`config.mk`:
```
export PLATFORM = ihp-sg13g2
export DESIGN_NAME = ex_muldiv_unit
export DESIGN_NICKNAME = d
export VERILOG_FILES = /design/src/rtl/ex_muldiv_unit.sv
export SDC_FILE = /design/constraint.sdc
export NUM_CORES = 1
export LEC_CHECK = 0
export BUFFER_PORTS_ARGS = -buffer_cell sg13g2_buf_4
export CAP_MARGIN = 20
export CELL_PAD_IN_SITES_DETAIL_PLACEMENT = 0
export CELL_PAD_IN_SITES_GLOBAL_PLACEMENT = 1
export CORE_MARGIN = 22
export CORE_UTILIZATION = 45
export CTS_CLUSTER_DIAMETER = 200
export CTS_CLUSTER_SIZE = 4
export DETAILED_ROUTE_END_ITERATION = 10
export HOLD_SLACK_MARGIN = 0.12
export PLACE_DENSITY_LB_ADDON = 0.1
export SLEW_MARGIN = 20
export SYNTH_ARGS = -nofsm -noshare
export SYNTH_HDL_FRONTEND = slang
export SYNTH_SLANG_ARGS = --single-unit
```
`constraint.sdc`:
```
create_clock -name clk -period 4.9 [get_ports clk]
set_clock_uncertainty 0.1 [all_clocks]
set_input_delay 0.49 -clock clk [delete_from_list [all_inputs] [get_ports clk]]
set_output_delay 0.49 -clock clk [all_outputs]
set_load 0.03 [all_outputs]
```
`src/rtl/ex_muldiv_unit.sv`:
```
// ex_muldiv_unit: iterative MULT/MULTU/DIV/DIVU unit for the EX stage, writing HI/LO.
// One shift-add or restoring shift-subtract step per cycle; busy_o stalls the front end.
module ex_muldiv_unit #(
    parameter int         WIDTH    = 32,
    parameter logic [3:0] OP_MULT  = 4'b1000,
    parameter logic [3:0] OP_MULTU = 4'b1001,
    parameter logic [3:0] OP_DIV   = 4'b1010,
    parameter logic [3:0] OP_DIVU  = 4'b1011
) (
    input  logic             clk,
    input  logic             rst_n,
    input  logic             valid_i,
    input  logic [3:0]       ALUOp_i,
    input  logic [WIDTH-1:0] a_i,
    input  logic [WIDTH-1:0] b_i,
    input  logic             flush_i,
    output logic             busy_o,
    output logic             done_o,
    output logic [WIDTH-1:0] hi_o,
    output logic [WIDTH-1:0] lo_o
);
    localparam int CW = $clog2(WIDTH);

    typedef enum logic [1:0] {S_IDLE, S_RUN, S_FIX, S_DONE} state_t;
    state_t state_q, state_d;

    logic [CW-1:0]    cnt_q;
    logic [WIDTH-1:0] acc_hi_q, acc_lo_q, m_q, a_raw_q, hi_q, lo_q;
    logic             div_q, neg_q, rneg_q;

    logic             is_md, accept, op_signed, op_div, a_neg, b_neg;
    logic [WIDTH-1:0] a_mag, b_mag;
    logic [WIDTH:0]   add_sum, rem_sh;
    logic [WIDTH-1:0] sub_diff, step_hi, step_lo, q_fix, r_fix, res_hi, res_lo;
    logic [2*WIDTH-1:0] prod, prod_fix;
    logic             sub_ok, div0;

    assign is_md     = valid_i && (ALUOp_i == OP_MULT || ALUOp_i == OP_MULTU ||
                                   ALUOp_i == OP_DIV  || ALUOp_i == OP_DIVU);
    assign op_signed = ALUOp_i == OP_MULT || ALUOp_i == OP_DIV;
    assign op_div    = ALUOp_i == OP_DIV  || ALUOp_i == OP_DIVU;
    assign accept    = is_md && !flush_i && (state_q == S_IDLE || state_q == S_DONE);
    assign a_neg     = op_signed && a_i[WIDTH-1];
    assign b_neg     = op_signed && b_i[WIDTH-1];
    assign a_mag     = a_neg ? -a_i : a_i;
    assign b_mag     = b_neg ? -b_i : b_i;

    // Multiply keeps the multiplier in acc_lo and shifts the product in from the top;
    // divide shifts the dividend out of acc_lo into the remainder while quotient bits enter.
    assign add_sum  = {1'b0, acc_hi_q} + (acc_lo_q[0] ? {1'b0, m_q} : '0);
    assign rem_sh   = {acc_hi_q, acc_lo_q[WIDTH-1]};
    assign sub_ok   = rem_sh >= {1'b0, m_q};
    assign sub_diff = rem_sh[WIDTH-1:0] - m_q;
    assign step_hi  = div_q ? (sub_ok ? sub_diff : rem_sh[WIDTH-1:0]) : add_sum[WIDTH:1];
    assign step_lo  = div_q ? {acc_lo_q[WIDTH-2:0], sub_ok} : {add_sum[0], acc_lo_q[WIDTH-1:1]};

    assign prod     = {acc_hi_q, acc_lo_q};
    assign prod_fix = neg_q ? -prod : prod;
    assign q_fix    = neg_q ? -acc_lo_q : acc_lo_q;
    assign r_fix    = rneg_q ? -acc_hi_q : acc_hi_q;
    assign div0     = m_q == '0;
    assign res_hi   = div_q ? (div0 ? a_raw_q : r_fix) : prod_fix[2*WIDTH-1:WIDTH];
    assign res_lo   = div_q ? (div0 ? '1 : q_fix) : prod_fix[WIDTH-1:0];

    always_comb begin
        state_d = state_q;
        case (state_q)
            S_IDLE:  state_d = accept ? S_RUN : S_IDLE;
            S_RUN:   state_d = flush_i ? S_IDLE : (cnt_q == CW'(WIDTH - 1) ? S_FIX : S_RUN);
            S_FIX:   state_d = flush_i ? S_IDLE : S_DONE;
            default: state_d = accept ? S_RUN : S_IDLE;
        endcase
    end

    always_ff @(posedge clk or negedge rst_n) begin
        if (!rst_n) state_q <= S_IDLE;
        else        state_q <= state_d;
    end

    always_ff @(posedge clk or negedge rst_n) begin
        if (!rst_n) begin
            cnt_q    <= '0;
            acc_hi_q <= '0;
            acc_lo_q <= '0;
            m_q      <= '0;
            a_raw_q  <= '0;
            div_q    <= 1'b0;
            neg_q    <= 1'b0;
            rneg_q   <= 1'b0;
            hi_q     <= '0;
            lo_q     <= '0;
        end else begin
            if (accept) begin
                cnt_q    <= '0;
                acc_hi_q <= '0;
                acc_lo_q <= op_div ? a_mag : b_mag;
                m_q      <= op_div ? b_mag : a_mag;
                a_raw_q  <= a_i;
                div_q    <= op_div;
                neg_q    <= a_neg ^ b_neg;
                rneg_q   <= a_neg;
            end else if (state_q == S_RUN) begin
                cnt_q    <= cnt_q + CW'(1);
                acc_hi_q <= step_hi;
                acc_lo_q <= step_lo;
            end
            if (state_q == S_FIX && !flush_i) begin
                hi_q <= res_hi;
                lo_q <= res_lo;
            end
        end
    end

    assign busy_o = state_q == S_RUN || state_q == S_FIX;
    assign done_o = state_q == S_DONE;
    assign hi_o   = hi_q;
    assign lo_o   = lo_q;
endmodule

```
---- Yosys cells after proc, flatten, opt, wreduce, memory -nomap -nowiden ----
Cells that the tools add are included.
storage, ports and cells
  output and inout port bits .............. 66
  register bits ........................... 202
  input bits .............................. 72
operators by class
  bitwise logic cells ..................... 1
  equality and inequality tests ........... 8
  multiplexer cells ....................... 26
  order comparisons ....................... 1
  add/sub/neg operators ................... 8
  reductions and logical operators ........ 17
operator list
  kind                   number
  $mux W32               18
  $neg A32 Y32           4
  $mux W64               1
  $neg A64 Y64           1
  $add A32 B32 Y33       1
  $ge A33 B32 Y1         1
  $logic_not A32 Y1      1
  $sub A32 B32 Y32       1
  $eq A4 B4 Y1 const B   4
  $mux W5                2
  $logic_or A1 B1 Y1     7
  $logic_and A1 B1 Y1    6
  $mux W2                3
  $add A5 B1 Y5 const B  1
  $eq A5 B5 Y1 const B   1
  $eq A2 B2 Y1 const B   2
  $pmux W2 S2            1
  $eq A2 B1 Y1 const B   1
  $logic_not A2 Y1       1
  $reduce_bool A2 Y1     1
  $logic_not A1 Y1       1
  $mux W1                1
  $xor A1 B1 Y1          1

---- Depth between registers and ports, before layout ----
Gate-level depths: netlist of the first run.
  depth after elaboration ................. 9
  gate-level depth with buffers ........... 22
  mapped depth without buffers ............ 14

---- Least setup slack after synthesis of the first run ----
No wires, ideal clock.
  path type ............................... input-to-reg
  start ................................... input port a_i[0]
  end ..................................... register m_q[30]
  cell stages on the path ................. 19
  data arrival time ....................... 2.701 ns
  required time ........................... 4.678 ns
  buffers on the path ..................... 5
  slack ................................... 1.977 ns
  cells stage by stage .................... buf_8 > or4_1 > buf_4 > nor4_2 > nand3_1 > buf_4 > nor4_2 > nand4_1 > buf_4 > nor4_2 > nand3b_1 > or3_1 > buf_4 > nor4_2 > nor2b_2 > a21oi_2 > xor2_1 > mux2_1 > mux2_1
on the way
  longest elaborated chain between the ends .. 3
RTL lines
  what                    RTL line  text
  start: declaration      14        input logic [WIDTH-1:0] a_i,
  $neg A32 Y32            45        assign a_mag = a_neg ? -a_i : a_i;
  $mux W32                45
  $mux W32                97        m_q <= op_div ? b_mag : a_mag;
  end signal: assignment  97
  end: declaration        28        logic [WIDTH-1:0] acc_hi_q, acc_lo_q, m_q, a_raw_q, hi_q, lo_q;
Every way passes these cells.
A chain may end at the register's enable or synchronous reset.

---- Worst setup path after layout of the first run ----
  start ................................... register acc_lo_q[0]
  end ..................................... register acc_hi_q[29]
on the way
  longest elaborated chain between the ends .. 5
RTL lines
  what                      RTL line  text
  start: declaration        28
  start signal: assignment  96        acc_lo_q <= op_div ? a_mag : b_mag;
  start signal: assignment  105       acc_lo_q <= step_lo;
  $mux W32                  50        assign add_sum = {1'b0, acc_hi_q} + (acc_lo_q[0] ? {1'b0, m_q} : '0);
  $add A32 B32 Y33          50
  $mux W32                  54        assign step_hi = div_q ? (sub_ok ? sub_diff : rem_sh[WIDTH-1:0]) : add_sum[WIDTH:1];
  $mux W32                  102       end else if (state_q == S_RUN) begin
  $mux W32                  93        if (accept) begin
  end signal: assignment    104       acc_hi_q <= step_hi;
  end: declaration          28
Every way passes these cells. The select of a mux whose other input is x is not followed.

==> results of run 1 <==
## where the power goes
part / switching [W] / internal, W
sequential: 0.000363 / 0.00276
clock: 0.000707 / 0.00178
combinational: 0.00206 / 0.00139
## flip-flops by register name, summed over array words and instances (netlist names)
| name | count |
|---|---|
| rneg_q | 1 |
| cnt_q | 5 |
| div_q | 1 |
| acc_lo_q | 32 |
| a_raw_q | 32 |
| hi_o | 32 |
| state_q | 2 |
| acc_hi_q | 32 |
| neg_q | 1 |
| lo_o | 32 |
| m_q | 32 |
## cell families (layout without fill, tap and decap cells)
kind of cell,count (synthesis),in the layout
buffers and inverters,435,586
and+or+nand+nor,845,845
xor gates and xnor gates,263,263
muxes,90,90
DFF,202,202
AOI/OAI and AO/OA,637,637
## per-stage QoR
step / worst slack (ps) / hold WS [ps] / total power (W)
after global routing: 877 / 149 / 0.00954
after CTS: 1230 / 153 / 0.00904
after global placement: 1380 / 174 / 0.00651
after floorplan: 1980 / 161 / 0.00569
after detailed placement: 1250 / 177 / 0.00653
final: 1170 / 181 / 0.00906
## critical path: cells and delay by family, from the launching register on
| kind | cells | cell delay, ps |
|---|---|---|
| AND/OR/NAND/NOR | 6 | 940 |
| buffers and inverters | 5 | 990 |
| XOR/XNOR | 1 | 130 |
| flip-flops | 1 | 270 |
| AO/OA/AOI/OAI | 7 | 1190 |
## worst min path at each step
stage,from,endpoint,slack [ps],cells after the start
after floorplan,a_raw_q[0],a_raw_q[0],160,2
after CTS,flush_i,state_q[1],150,2
after global routing,flush_i,state_q[1],150,2
final,m_q[27],m_q[27],180,2
after global placement,m_q[27],m_q[27],170,2
after detailed placement,m_q[27],m_q[27],180,2
## layout make-up
type / count / area [sq um] / area share (%)
multi-input combinational: 1835 / 19100 / 52.6
inverter: 112 / 613 / 1.69
clock buffer: 65 / 2750 / 7.57
sequential: 202 / 9900 / 27.2
clock inverter: 1 / 7.26 / 0.0200
timing repair buffer: 408 / 3960 / 10.9
## routing by layer
metal	GRT usage [%]	vias to the layer above	wire, um
Metal1	-	8800	-
Metal2	27.3	8316	43100
Metal3	18.6	540	39500
Metal4	0.206	19	3300
Metal5	0	-	129
## cells in the final DEF, fill, tap and decap left out, types with 31 or more instances in the layout
cell type / count
o21ai_1: 306
buf_1: 270
nand2_1: 268
dfrbpq_1: 202
nor2_1: 185
xnor2_1: 178
a21oi_1: 152
buf_4: 138
inv_1: 110
a22oi_1: 100
mux2_1: 90
xor2_1: 85
nand3_1: 56
buf_16: 56
nand2b_1: 53
a221oi_1: 53
nor2b_1: 49
nor3_1: 49
or2_1: 31
==> insert_results.sql, run 1 <==
INSERT INTO impl_metrics (metric_group, metric, value, unit) VALUES
('yosys', 'synthesis_warning_total', '1', ''),
('timing', 'setup-tns-final', '0', 'ps'),
('timing', 'drv_fanout', '0', ''),
('critical_path', 'worst_r2r_endpoint', 'acc_hi_q[29]', ''),
('finish', 'final-instance-count-excl-fill', '2623', ''),
('yosys', 'post_synthesis_mux_area_share', '5.06', '%'),
('critical_path', 'path_common_cell', 'buf_1', ''),
('clocking', 'cts.clk_slew.worst_paths', '20', 'ps'),
('critical_path', 'timing.critical_path.from_type', 'flip-flop', ''),
('yosys', 'synth-compound-area-share', '19.6', '%'),
('global_route', 'first_global_vias', '17500', ''),
('critical_path', 'cp-startpoint', 'acc_lo_q[0]', ''),
('yosys', 'synth_common_cells', 'o21ai_1 (306), nand2_1 (268), buf_1 (260)', ''),
('finish', 'final_util', '51.3', '%'),
('critical_path', 'critical_path_cell_sequence', 'buf_1 -> buf_1 -> buf_1 -> buf_1 -> buf_1 -> nand2_1 -> xor2_1 -> nor4_1 -> a21oi_1 -> a221oi_1 -> a21oi_1 -> o21ai_1 -> a221oi_1 -> or3_1 -> a221oi_1 -> nor3_1 -> o21ai_1 -> or4_1 -> nand4_1', ''),
('finish', 'flow.area_growth_from_synthesis', '12.6', '%'),
('status', 'outcome', 'finished, final reports clean', ''),
('detailed_routing', 'drt_iter0_drc', '1100', ''),
('critical_path', 'timing.critical_path.slowest_stage_cell', 'nor4_1', ''),
('floorplanning', 'floorplan.tapcells', '0', ''),
('floorplanning', 'ios', '138', ''),
('yosys', 'yosys_register_bits', '202', ''),
('yosys', 'yosysTopAreaCellShare', '30.6', '%'),
('yosys', 'synth_xor_area_share', '11.8', '%'),
('clocking', 'cts.htree.levels', '3', ''),
('detailed_routing', 'drc_errors', '0', ''),
('global_route', 'track_usage', '11.3', '%'),
('yosys', 'synthDominantAreaCellType', 'dfrbpq_1', ''),
('clocking', 'worst_skew_pair_latency', '350', 'ps'),
('yosys', 'synth_seq_area_share', '30.6', '%'),
('yosys', 'mappedNetlistArea', '32300', 'sq um'),
('floorplanning', 'dieArea', '97300', 'sq um'),
('global_route', 'grt_overflow', '0', ''),
('timing', 'final-hold-violation-count', '0', ''),
('finish', 'fillCellCount', '4267', ''),
('yosys', 'dominant_synthesized_flop_cell', 'dfrbpq_1', ''),
('hold_path', 'holdCritPathClass', 'flip-flop to flip-flop', ''),
('critical_path', 'worst-setup-path-type', 'flip-flop to flip-flop', ''),
('power', 'powerDensity', '249', 'nW/um^2'),
('detailed_routing', 'detail_route.first_pass.iterations', '5', ''),
('clocking', 'cts_root_buffer', 'buf_8', ''),
('clocking', 'max-clock-path-buffers', '3', ''),
('placed_design', 'dp_hpwl', '69.3', 'mm'),
('placed_design', 'dpl.cell_count', '2557', ''),
('timing', 'period_minus_slack', '3730', 'ps'),
('clocking', 'cts_repair_resize_count', '0', ''),
('detailed_routing', 'routedWlPerCell', '32.8', 'um'),
('critical_path', 'r2r_slack', '1170', 'ps'),
('detailed_routing', 'ant_nets', '0', ''),
('timing', 'relSlewSlack', '77.3', '%'),
('placed_design', 'buffer_ports.inserted', '137', ''),
('power', 'vdd.ir_drop.worst', '9.87', 'mV'),
('finish', 'final_layout_size_suffix_gt1_share', '8.39', '%'),
('floorplanning', 'start_util', '45.6', '%'),
('timing', 'setup_repair_after_global_routing_missed_its_margin', 'no', ''),
('power', 'power_leakage', '2350', 'nW'),
('finish', 'num_antenna_cells', '0', ''),
('detailed_routing', 'wirelength', '86.0', 'mm'),
('yosys', 'synthMostInstantiatedCell', 'o21ai_1', ''),
('critical_path', 'worstSetupEndpointType', 'flip-flop', ''),
('yosys', 'synthesis.instances', '2472', ''),
('floorplanning', 'core.rowCount', '70', ''),
('yosys', 'synth_area_per_cell', '13.1', 'sq um'),
('critical_path', 'critical_path_arrival', '3860', 'ps'),
('timing', 'timing.final.setup_violations', '0', ''),
('run', 'timing.max_cap.violations', '0', ''),
('critical_path', 'critical_path.endpoint', 'acc_hi_q[29]', ''),
('timing', 'timing.fmax', '268', 'MHz'),
('timing', 'count_of_pins_over_their_slew_limit', '0', ''),
('floorplanning', 'die-height', '312', 'um'),
('clocking', 'cts-buffers-inserted', '60', '');
No activity file was read; power rests on OpenSTA's default activity.
==> inputs of run 2 (changes only) <==
--- a/config.mk
+++ b/config.mk
@@ -5,6 +5,7 @@
 export SDC_FILE = /design/constraint.sdc
 export NUM_CORES = 1
 export LEC_CHECK = 0
+export ABC_AREA = 1
 export BUFFER_PORTS_ARGS = -buffer_cell sg13g2_buf_4
 export CAP_MARGIN = 20
 export CELL_PAD_IN_SITES_DETAIL_PLACEMENT = 0
==> constraint.sdc (replaced) <==
create_clock -name clk -period 3.85 [get_ports clk]
set_clock_uncertainty 0.1 [all_clocks]
set_input_delay 0.385 -clock clk [delete_from_list [all_inputs] [get_ports clk]]
set_output_delay 0.385 -clock clk [all_outputs]
set_load 0.03 [all_outputs]
==> insert_results.sql, run 2 <==
INSERT INTO impl_metrics (metric_group, metric, value, unit) VALUES
('power', 'seqPwrFrac', '35.6', '%'),
('finish', 'num_antenna_cells', '0', ''),
('power', 'powerDensity', '325', 'nW/um^2'),
('floorplanning', 'core', '65000', 'sq um'),
('timing', 'setup-tns-final', '0', 'ps'),
('timing', 'worstMarginPinSlew', '670', 'ps'),
('detailed_routing', 'top_layer', 'Metal5', ''),
('power', 'power_leakage', '2100', 'nW'),
('timing', 'count_of_pins_over_their_slew_limit', '0', ''),
('power', 'power_switching', '0.00391', 'W'),
('yosys', 'yosys_register_bits', '202', ''),
('detailed_routing', 'routedWlPerCell', '30.2', 'um'),
('detailed_routing', 'ant_nets', '0', ''),
('timing', 'fin_worst_hold_slack', '160', 'ps'),
('clocking', 'cts.clk_slew.worst_paths', '20', 'ps'),
('placed_design', 'gp_congestion', '0.544', ''),
('yosys', 'synth.distinct_cells', '39', ''),
('global_route', 'first_global_vias', '16700', ''),
('clocking', 'tritoncts_num_sinks', '202', ''),
('global_route', 'number_of_antenna_violations_at_the_first_check_in_global_routing', '0', ''),
('critical_path', 'critical_path_arrival', '3810', 'ps'),
('critical_path', 'worstSetupEndpointType', 'flip-flop', ''),
('critical_path', 'path_max_fanout', '4', ''),
('yosys', 'synthesis_warning_total', '1', ''),
('critical_path', 'worst_r2r_startpoint', 'acc_lo_q[1]', ''),
('critical_path', 'critical_path.top_delay_family', 'simple AND/OR/NAND/NOR gates', ''),
('status', 'outcome', 'finished, final reports clean', ''),
('power', 'p_int', '0.00734', 'W'),
('detailed_routing', 'metal3WireLength', '38.3', 'mm'),
('yosys', 'yosysTopAreaCellShare', '33.3', '%'),
('detailed_routing', 'post_drt_via_cell_ratio', '6.31', ''),
('critical_path', 'crit_path_max_incr_delay', '370', 'ps'),
('finish', 'layout.cell_area.non_filler', '34600', 'sq um'),
('critical_path', 'critical_path.n_buffers_inverters', '10', ''),
('timing', 'drv_fanout', '0', ''),
('hold_path', 'holdCritPathClass', 'primary input to flip-flop', ''),
('timing', 'timing.final.setup_violations', '0', ''),
('critical_path', 'path_common_cell', 'nor2_2', ''),
('clocking', 'cts_root_buffer', 'buf_8', ''),
('clocking', 'max-clock-path-buffers', '3', ''),
('finish', 'layout_common_cells', 'nand2_1 (294), inv_1 (258), o21ai_1 (251), buf_1 (239), a21oi_1 (215)', ''),
('finish', 'most_common_cell_after_layout_fill_and_taps_aside', 'nand2_1', ''),
('yosys', 'synthesis.instances', '2356', ''),
('detailed_routing', 'route.vias.total', '16600', ''),
('power', 'vdd.ir_drop.worst', '16.8', 'mV'),
('finish', 'final_util', '53.2', '%'),
('critical_path', 'timing.critical_path.slowest_stage_cell', 'dlygate4sd3_1', ''),
('run', 'timing.max_cap.violations', '0', ''),
('yosys', 'synth_common_cells', 'nand2_1 (295), inv_1 (258), o21ai_1 (251)', ''),
('yosys', 'mappedNetlistArea', '29800', 'sq um'),
('floorplanning', 'core.rowCount', '67', ''),
('yosys', 'synth_seq_area_share', '33.3', '%'),
('detailed_routing', 'wl_metal4', '3.16', 'mm'),
('yosys', 'synthDominantAreaCellType', 'dfrbpq_1', ''),
('clocking', 'cts-buffers-inserted', '60', ''),
('clocking', 'worst_skew_pair_latency', '360', 'ps'),
('yosys', 'dominant_synthesized_flop_cell', 'dfrbpq_1', ''),
('floorplanning', 'ios', '138', ''),
('timing', 'relSlewSlack', '73.3', '%'),
('timing', 'timing.fmax', '271', 'MHz'),
('global_route', 'grt_max_degree', '9', ''),
('detailed_routing', 'drt_iter0_drc', '933', ''),
('critical_path', 'cp-startpoint', 'a_i[2]', ''),
('timing', 'period_minus_slack', '3690', 'ps'),
('finish', 'finalNetCount', '2705', ''),
('placed_design', 'dp_hpwl', '64.8', 'mm'),
('floorplanning', 'dieArea', '90700', 'sq um'),
('floorplanning', 'floorplan.tapcells', '0', ''),
('power', 'clock_power_share', '28.1', '%'),
('power', 'power_switching_share', '34.7', '%'),
('yosys', 'synth_area_per_cell', '12.6', 'sq um'),
('finish', 'flow.area_growth_from_synthesis', '16.2', '%'),
('global_route', 'grt_overflow', '0', ''),
('detailed_routing', 'wirelength', '79.7', 'mm'),
('detailed_routing', 'detail_route.first_pass.iterations', '4', ''),
('yosys', 'synthTopCellsByArea', 'dfrbpq_1 (33%), o21ai_1 (7.7%), nand2_1 (7.2%), a21oi_1 (6.6%), xnor2_1 (5.9%)', ''),
('timing', 'final_min_period_over_clock_period', '95.8', '%'),
('clocking', 'clock_tree_from_tritoncts', 'built', ''),
('global_route', 'grt_first_pass_wirelength', '119', 'mm'),
('global_route', 'track_usage', '11.5', '%'),
('power', 'logic_pwr_share', '36.3', '%'),
('timing', 'setup_repair_after_global_routing_missed_its_margin', 'yes', ''),
('placed_design', 'detailed_place.area', '31300', 'sq um'),
('critical_path', 'worst-setup-path-type', 'primary input to flip-flop', ''),
('timing', 'final-hold-violation-count', '0', ''),
('floorplanning', 'fp.dieW', '301', 'um'),
('floorplanning', 'die-height', '301', 'um'),
('clocking', 'cts.htree.levels', '3', ''),
('floorplanning', 'start_util', '45.8', '%'),
('hold_path', 'min-delay-start', 'a_i[21]', ''),
('yosys', 'synthesis.nets', '2428', ''),
('yosys', 'synthMostInstantiatedCell', 'nand2_1', ''),
('finish', 'final_layout_size_suffix_gt1_share', '14.6', '%'),
('detailed_routing', 'wirelength_metal2', '38.3', 'mm'),
('detailed_routing', 'drc_errors', '0', ''),
('critical_path', 'crit_required', '3970', 'ps'),
('critical_path', 'timing.critical_path.from_type', 'primary input', ''),
('placed_design', 'buffer_ports.inserted', '137', '');
run 2: cell count changes after synthesis, sizes merged, moves of 68 or more:
cell	before	now
a21oi	153	225
nand2	268	369
mux2	90	5
buf	323	193
xor2	85	14
inv	112	309
nand3	56	124
run 2: cells by family (layout without fill, tap and decap cells):
kind of cell | count (synthesis) | count (layout) | share of synthesized area, %
AND/OR/NAND/NOR | 870 | 870 | 25.0
XOR/XNOR | 134 | 134 | 6.54
AO/OA/AOI/OAI | 642 | 642 | 21.1
flip-flops | 202 | 202 | 33.3
multiplexers | 5 | 5 | 0.305
buffers and inverters | 503 | 784 | 13.8
run 2: worst register-to-register path: cells and delay by family, from the launching register on:
| family | cells | stage delay (ps) |
|---|---|---|
| flops | 1 | 190 |
| simple gates | 15 | 2000 |
| compound gates | 6 | 700 |
| buf+inv | 5 | 400 |
run 2: per-stage QoR:
step                      setup slack (ps)  power (W)  std cells
after global placement                 170    0.00795       2542
after CTS                              166     0.0112       2627
after floorplan                        819    0.00716       2356
after global routing                 -66.5     0.0119       2637
final                                  162     0.0112       2637
after detailed placement               139    0.00798       2542
run 2: routing by layer:
layer,GRT usage [%],vias up
Metal1,-,8479
Metal2,26.5,7743
Metal3,19.9,419
Metal4,0.334,4
Metal5,0,-
run 2: cell type report:
class | count | area (sq um)
clock buffers | 65 | 2750
clock inverters | 1 | 7.26
fillers | 3885 | 30500
inverters | 309 | 1900
multi-input cells | 1651 | 15800
flip-flops and latches | 202 | 9900
repair buffers | 409 | 4250
run 2: path summary, 6_finish.rpt:
check                               endpoint  slack, ps  cells after the start
max in group asynchronous        acc_hi_q[6]       2090                      6
worst max-delay path            acc_lo_q[30]        160                     36
worst min register to register   a_raw_q[18]        190                      2
worst min-delay path             a_raw_q[21]        160                      3
worst max register to register      hi_o[29]        320                     26
min in group asynchronous           lo_o[25]        530                      2
run 2: power groups by stage:
stage                     logic [W]  registers [W]  clock network, W
after floorplan             0.00345        0.00371                 0
after global placement      0.00394        0.00401                 0
after detailed placement    0.00396        0.00402                 0
after CTS                   0.00400        0.00400           0.00317
after global routing        0.00453        0.00406           0.00327
final                       0.00408        0.00401           0.00316
run 2: timing repair:
item	CTS	global route
hold buffers	19	5
hold endpoints to repair	20	6
setup endpoints to repair	0	35
setup buffers	0	5
resized for setup	0	12
==> inputs of run 3 (changes only) <==
--- a/config.mk
+++ b/config.mk
@@ -8,15 +8,12 @@
 export ABC_AREA = 1
 export BUFFER_PORTS_ARGS = -buffer_cell sg13g2_buf_4
 export CAP_MARGIN = 20
-export CELL_PAD_IN_SITES_DETAIL_PLACEMENT = 0
-export CELL_PAD_IN_SITES_GLOBAL_PLACEMENT = 1
 export CORE_MARGIN = 22
 export CORE_UTILIZATION = 45
 export CTS_CLUSTER_DIAMETER = 200
 export CTS_CLUSTER_SIZE = 4
 export DETAILED_ROUTE_END_ITERATION = 10
 export HOLD_SLACK_MARGIN = 0.12
-export PLACE_DENSITY_LB_ADDON = 0.1
 export SLEW_MARGIN = 20
 export SYNTH_ARGS = -nofsm -noshare
 export SYNTH_HDL_FRONTEND = slang
==> insert_results.sql, run 3 (synthesized netlist as in run 2, its figures left out) <==
INSERT INTO impl_metrics (metric_group, metric, value, unit) VALUES
('critical_path', 'crit_required', '3970', 'ps'),
('floorplanning', 'die-height', '301', 'um'),
('floorplanning', 'core.rowCount', '67', ''),
('floorplanning', 'floorplan.tapcells', '0', ''),
('power', 'vdd.ir_drop.worst', '5.57', 'mV'),
('critical_path', 'crit_path_max_incr_delay', '270', 'ps'),
('critical_path', 'critical_path.n_buffers_inverters', '1', ''),
('timing', 'setup_repair_after_global_routing_missed_its_margin', 'no', ''),
('finish', 'final_layout_size_suffix_gt1_share', '14.7', '%'),
('timing', 'postLayoutSetupSlackWorst', '281', 'ps'),
('detailed_routing', 'drc_errors', '0', ''),
('timing', 'relSlewSlack', '74.6', '%'),
('critical_path', 'path_common_cell', 'nand2_2', ''),
('timing', 'timing.final.setup_violations', '0', ''),
('timing', 'worstMarginPinSlew', '636', 'ps'),
('finish', 'flow.area_growth_from_synthesis', '14.3', '%'),
('global_route', 'grt_overflow', '0', ''),
('critical_path', 'timing.critical_path.from_type', 'flip-flop', ''),
('finish', 'most_common_cell_after_layout_fill_and_taps_aside', 'nand2_1', ''),
('detailed_routing', 'post_drt_via_cell_ratio', '6.52', ''),
('detailed_routing', 'detail_route.first_pass.iterations', '5', ''),
('placed_design', 'place_ws', '221', 'ps'),
('critical_path', 'critical_path_arrival', '3690', 'ps'),
('clocking', 'worst_skew_pair_latency', '350', 'ps'),
('global_route', 'first_global_vias', '16500', ''),
('floorplanning', 'ios', '138', ''),
('detailed_routing', 'routedWlPerCell', '29.9', 'um'),
('finish', 'num_antenna_cells', '0', ''),
('run', 'timing.max_cap.violations', '0', ''),
('clocking', 'max-clock-path-buffers', '3', ''),
('hold_path', 'holdCritPathClass', 'primary input to asynchronous set/reset pin', ''),
('timing', 'setup-tns-final', '0', 'ps'),
('global_route', 'track_usage', '11.1', '%'),
('power', 'power_leakage', '2140', 'nW'),
('floorplanning', 'fp.dieW', '301', 'um'),
('critical_path', 'critical_path.top_delay_family', 'simple AND/OR/NAND/NOR gates', ''),
('placed_design', 'gp_congestion', '0.551', ''),
('clocking', 'clock_tree_from_tritoncts', 'built', ''),
('floorplanning', 'start_util', '45.8', '%'),
('timing', 'final_min_period_over_clock_period', '92.7', '%'),
('global_route', 'grt_max_degree', '9', ''),
('critical_path', 'worst-setup-path-type', 'flip-flop to flip-flop', ''),
('detailed_routing', 'route.vias.total', '16900', ''),
('finish', 'final-instance-count-excl-fill', '2590', ''),
('power', 'powerDensity', '328', 'nW/um^2'),
('placed_design', 'buffer_ports.inserted', '137', ''),
('floorplanning', 'core', '65000', 'sq um'),
('clocking', 'cts_root_buffer', 'buf_8', ''),
('detailed_routing', 'wirelength', '77.4', 'mm'),
('detailed_routing', 'ant_nets', '0', ''),
('critical_path', 'worstSetupEndpointType', 'flip-flop', ''),
('status', 'outcome', 'finished, final reports clean', ''),
('placed_design', 'dpl.cell_count', '2518', ''),
('timing', 'count_of_pins_over_their_slew_limit', '0', ''),
('finish', 'finalNetCount', '2658', ''),
('timing', 'drv_fanout', '0', ''),
('timing', 'final-hold-violation-count', '0', ''),
('clocking', 'tritoncts_num_sinks', '202', ''),
('floorplanning', 'dieArea', '90700', 'sq um'),
('global_route', 'number_of_antenna_violations_at_the_first_check_in_global_routing', '0', ''),
('timing', 'period_minus_slack', '3570', 'ps'),
('timing', 'timing.fmax', '280', 'MHz'),
('placed_design', 'dp_hpwl', '63.2', 'mm'),
('clocking', 'cts.clk_slew.worst_paths', '20', 'ps'),
('critical_path', 'timing.critical_path.slowest_stage_cell', 'dfrbpq_2', ''),
('critical_path', 'path_max_fanout', '6', ''),
('clocking', 'cts-buffers-inserted', '60', ''),
('global_route', 'grt_first_pass_wirelength', '117', 'mm'),
('detailed_routing', 'drt_iter0_drc', '1027', ''),
('clocking', 'cts.htree.levels', '3', ''),
('finish', 'fillCellCount', '3839', ''),
('finish', 'layout_common_cells', 'nand2_1 (295), inv_1 (258), o21ai_1 (251), a21oi_1 (215), buf_1 (211)', '');
==> run 3: worst paths after layout <==
kind	from	endpoint	slack, ps	cells after the start
worst max-delay path	acc_lo_q[0]	acc_hi_q[30]	280	37
worst min-delay path	rst_n	lo_o[23]	160	1
worst max register to register	acc_lo_q[0]	acc_hi_q[30]	280	37
worst min register to register	a_raw_q[26]	a_raw_q[26]	190	2
max in group asynchronous	rst_n	m_q[2]	2450	5
min in group clk	a_i[6]	a_raw_q[6]	160	3
==> run 3: stage by stage <==
step	cell area, sq um	total power [W]	hold WS, ps	util [%]
finish	34000	0.0112	157	52.3
floorplan	29800	0.00716	166	-
global placement	31200	0.00784	184	47.9
CTS	34000	0.0111	129	52.2
global route	34000	0.0117	124	52.3
detailed placement	31200	0.00791	188	47.9
==> run 3: layout make-up <==
type	count	area, sq um	area share (%)
timing repair buffer	362	3700	10.9
sequential	202	9900	29.1
multi-input combinational	1651	15800	46.3
inverter	309	1900	5.59
clock buffer	65	2750	8.09
clock inverter	1	7.26	0.0213
==> run 3: where the power goes <==
part,internal (W),switching [W]
Sequential,0.00352,0.000469
Combinational,0.00150,0.00251
Clock,0.00226,0.000893
==> run 3: timing repair <==
| action | 4_1_cts | 5_1_grt |
|---|---|---|
| setup endpoints to repair | 0 | 7 |
| hold buffers | 3 | 2 |
| endpoints found under the hold margin | 3 | 2 |
| setup buffers | 0 | 1 |
| resized for setup | 0 | 5 |
==> run 3: per-layer routing <==
layer / routed length, um / track usage, % / vias to the layer above
Metal4: 5130 / 0.620 / 9
Metal3: 35800 / 18.4 / 645
Metal2: 36400 / 26.2 / 7838
Metal5: 86 / 0.0266 / -
Metal1: - / - / 8398
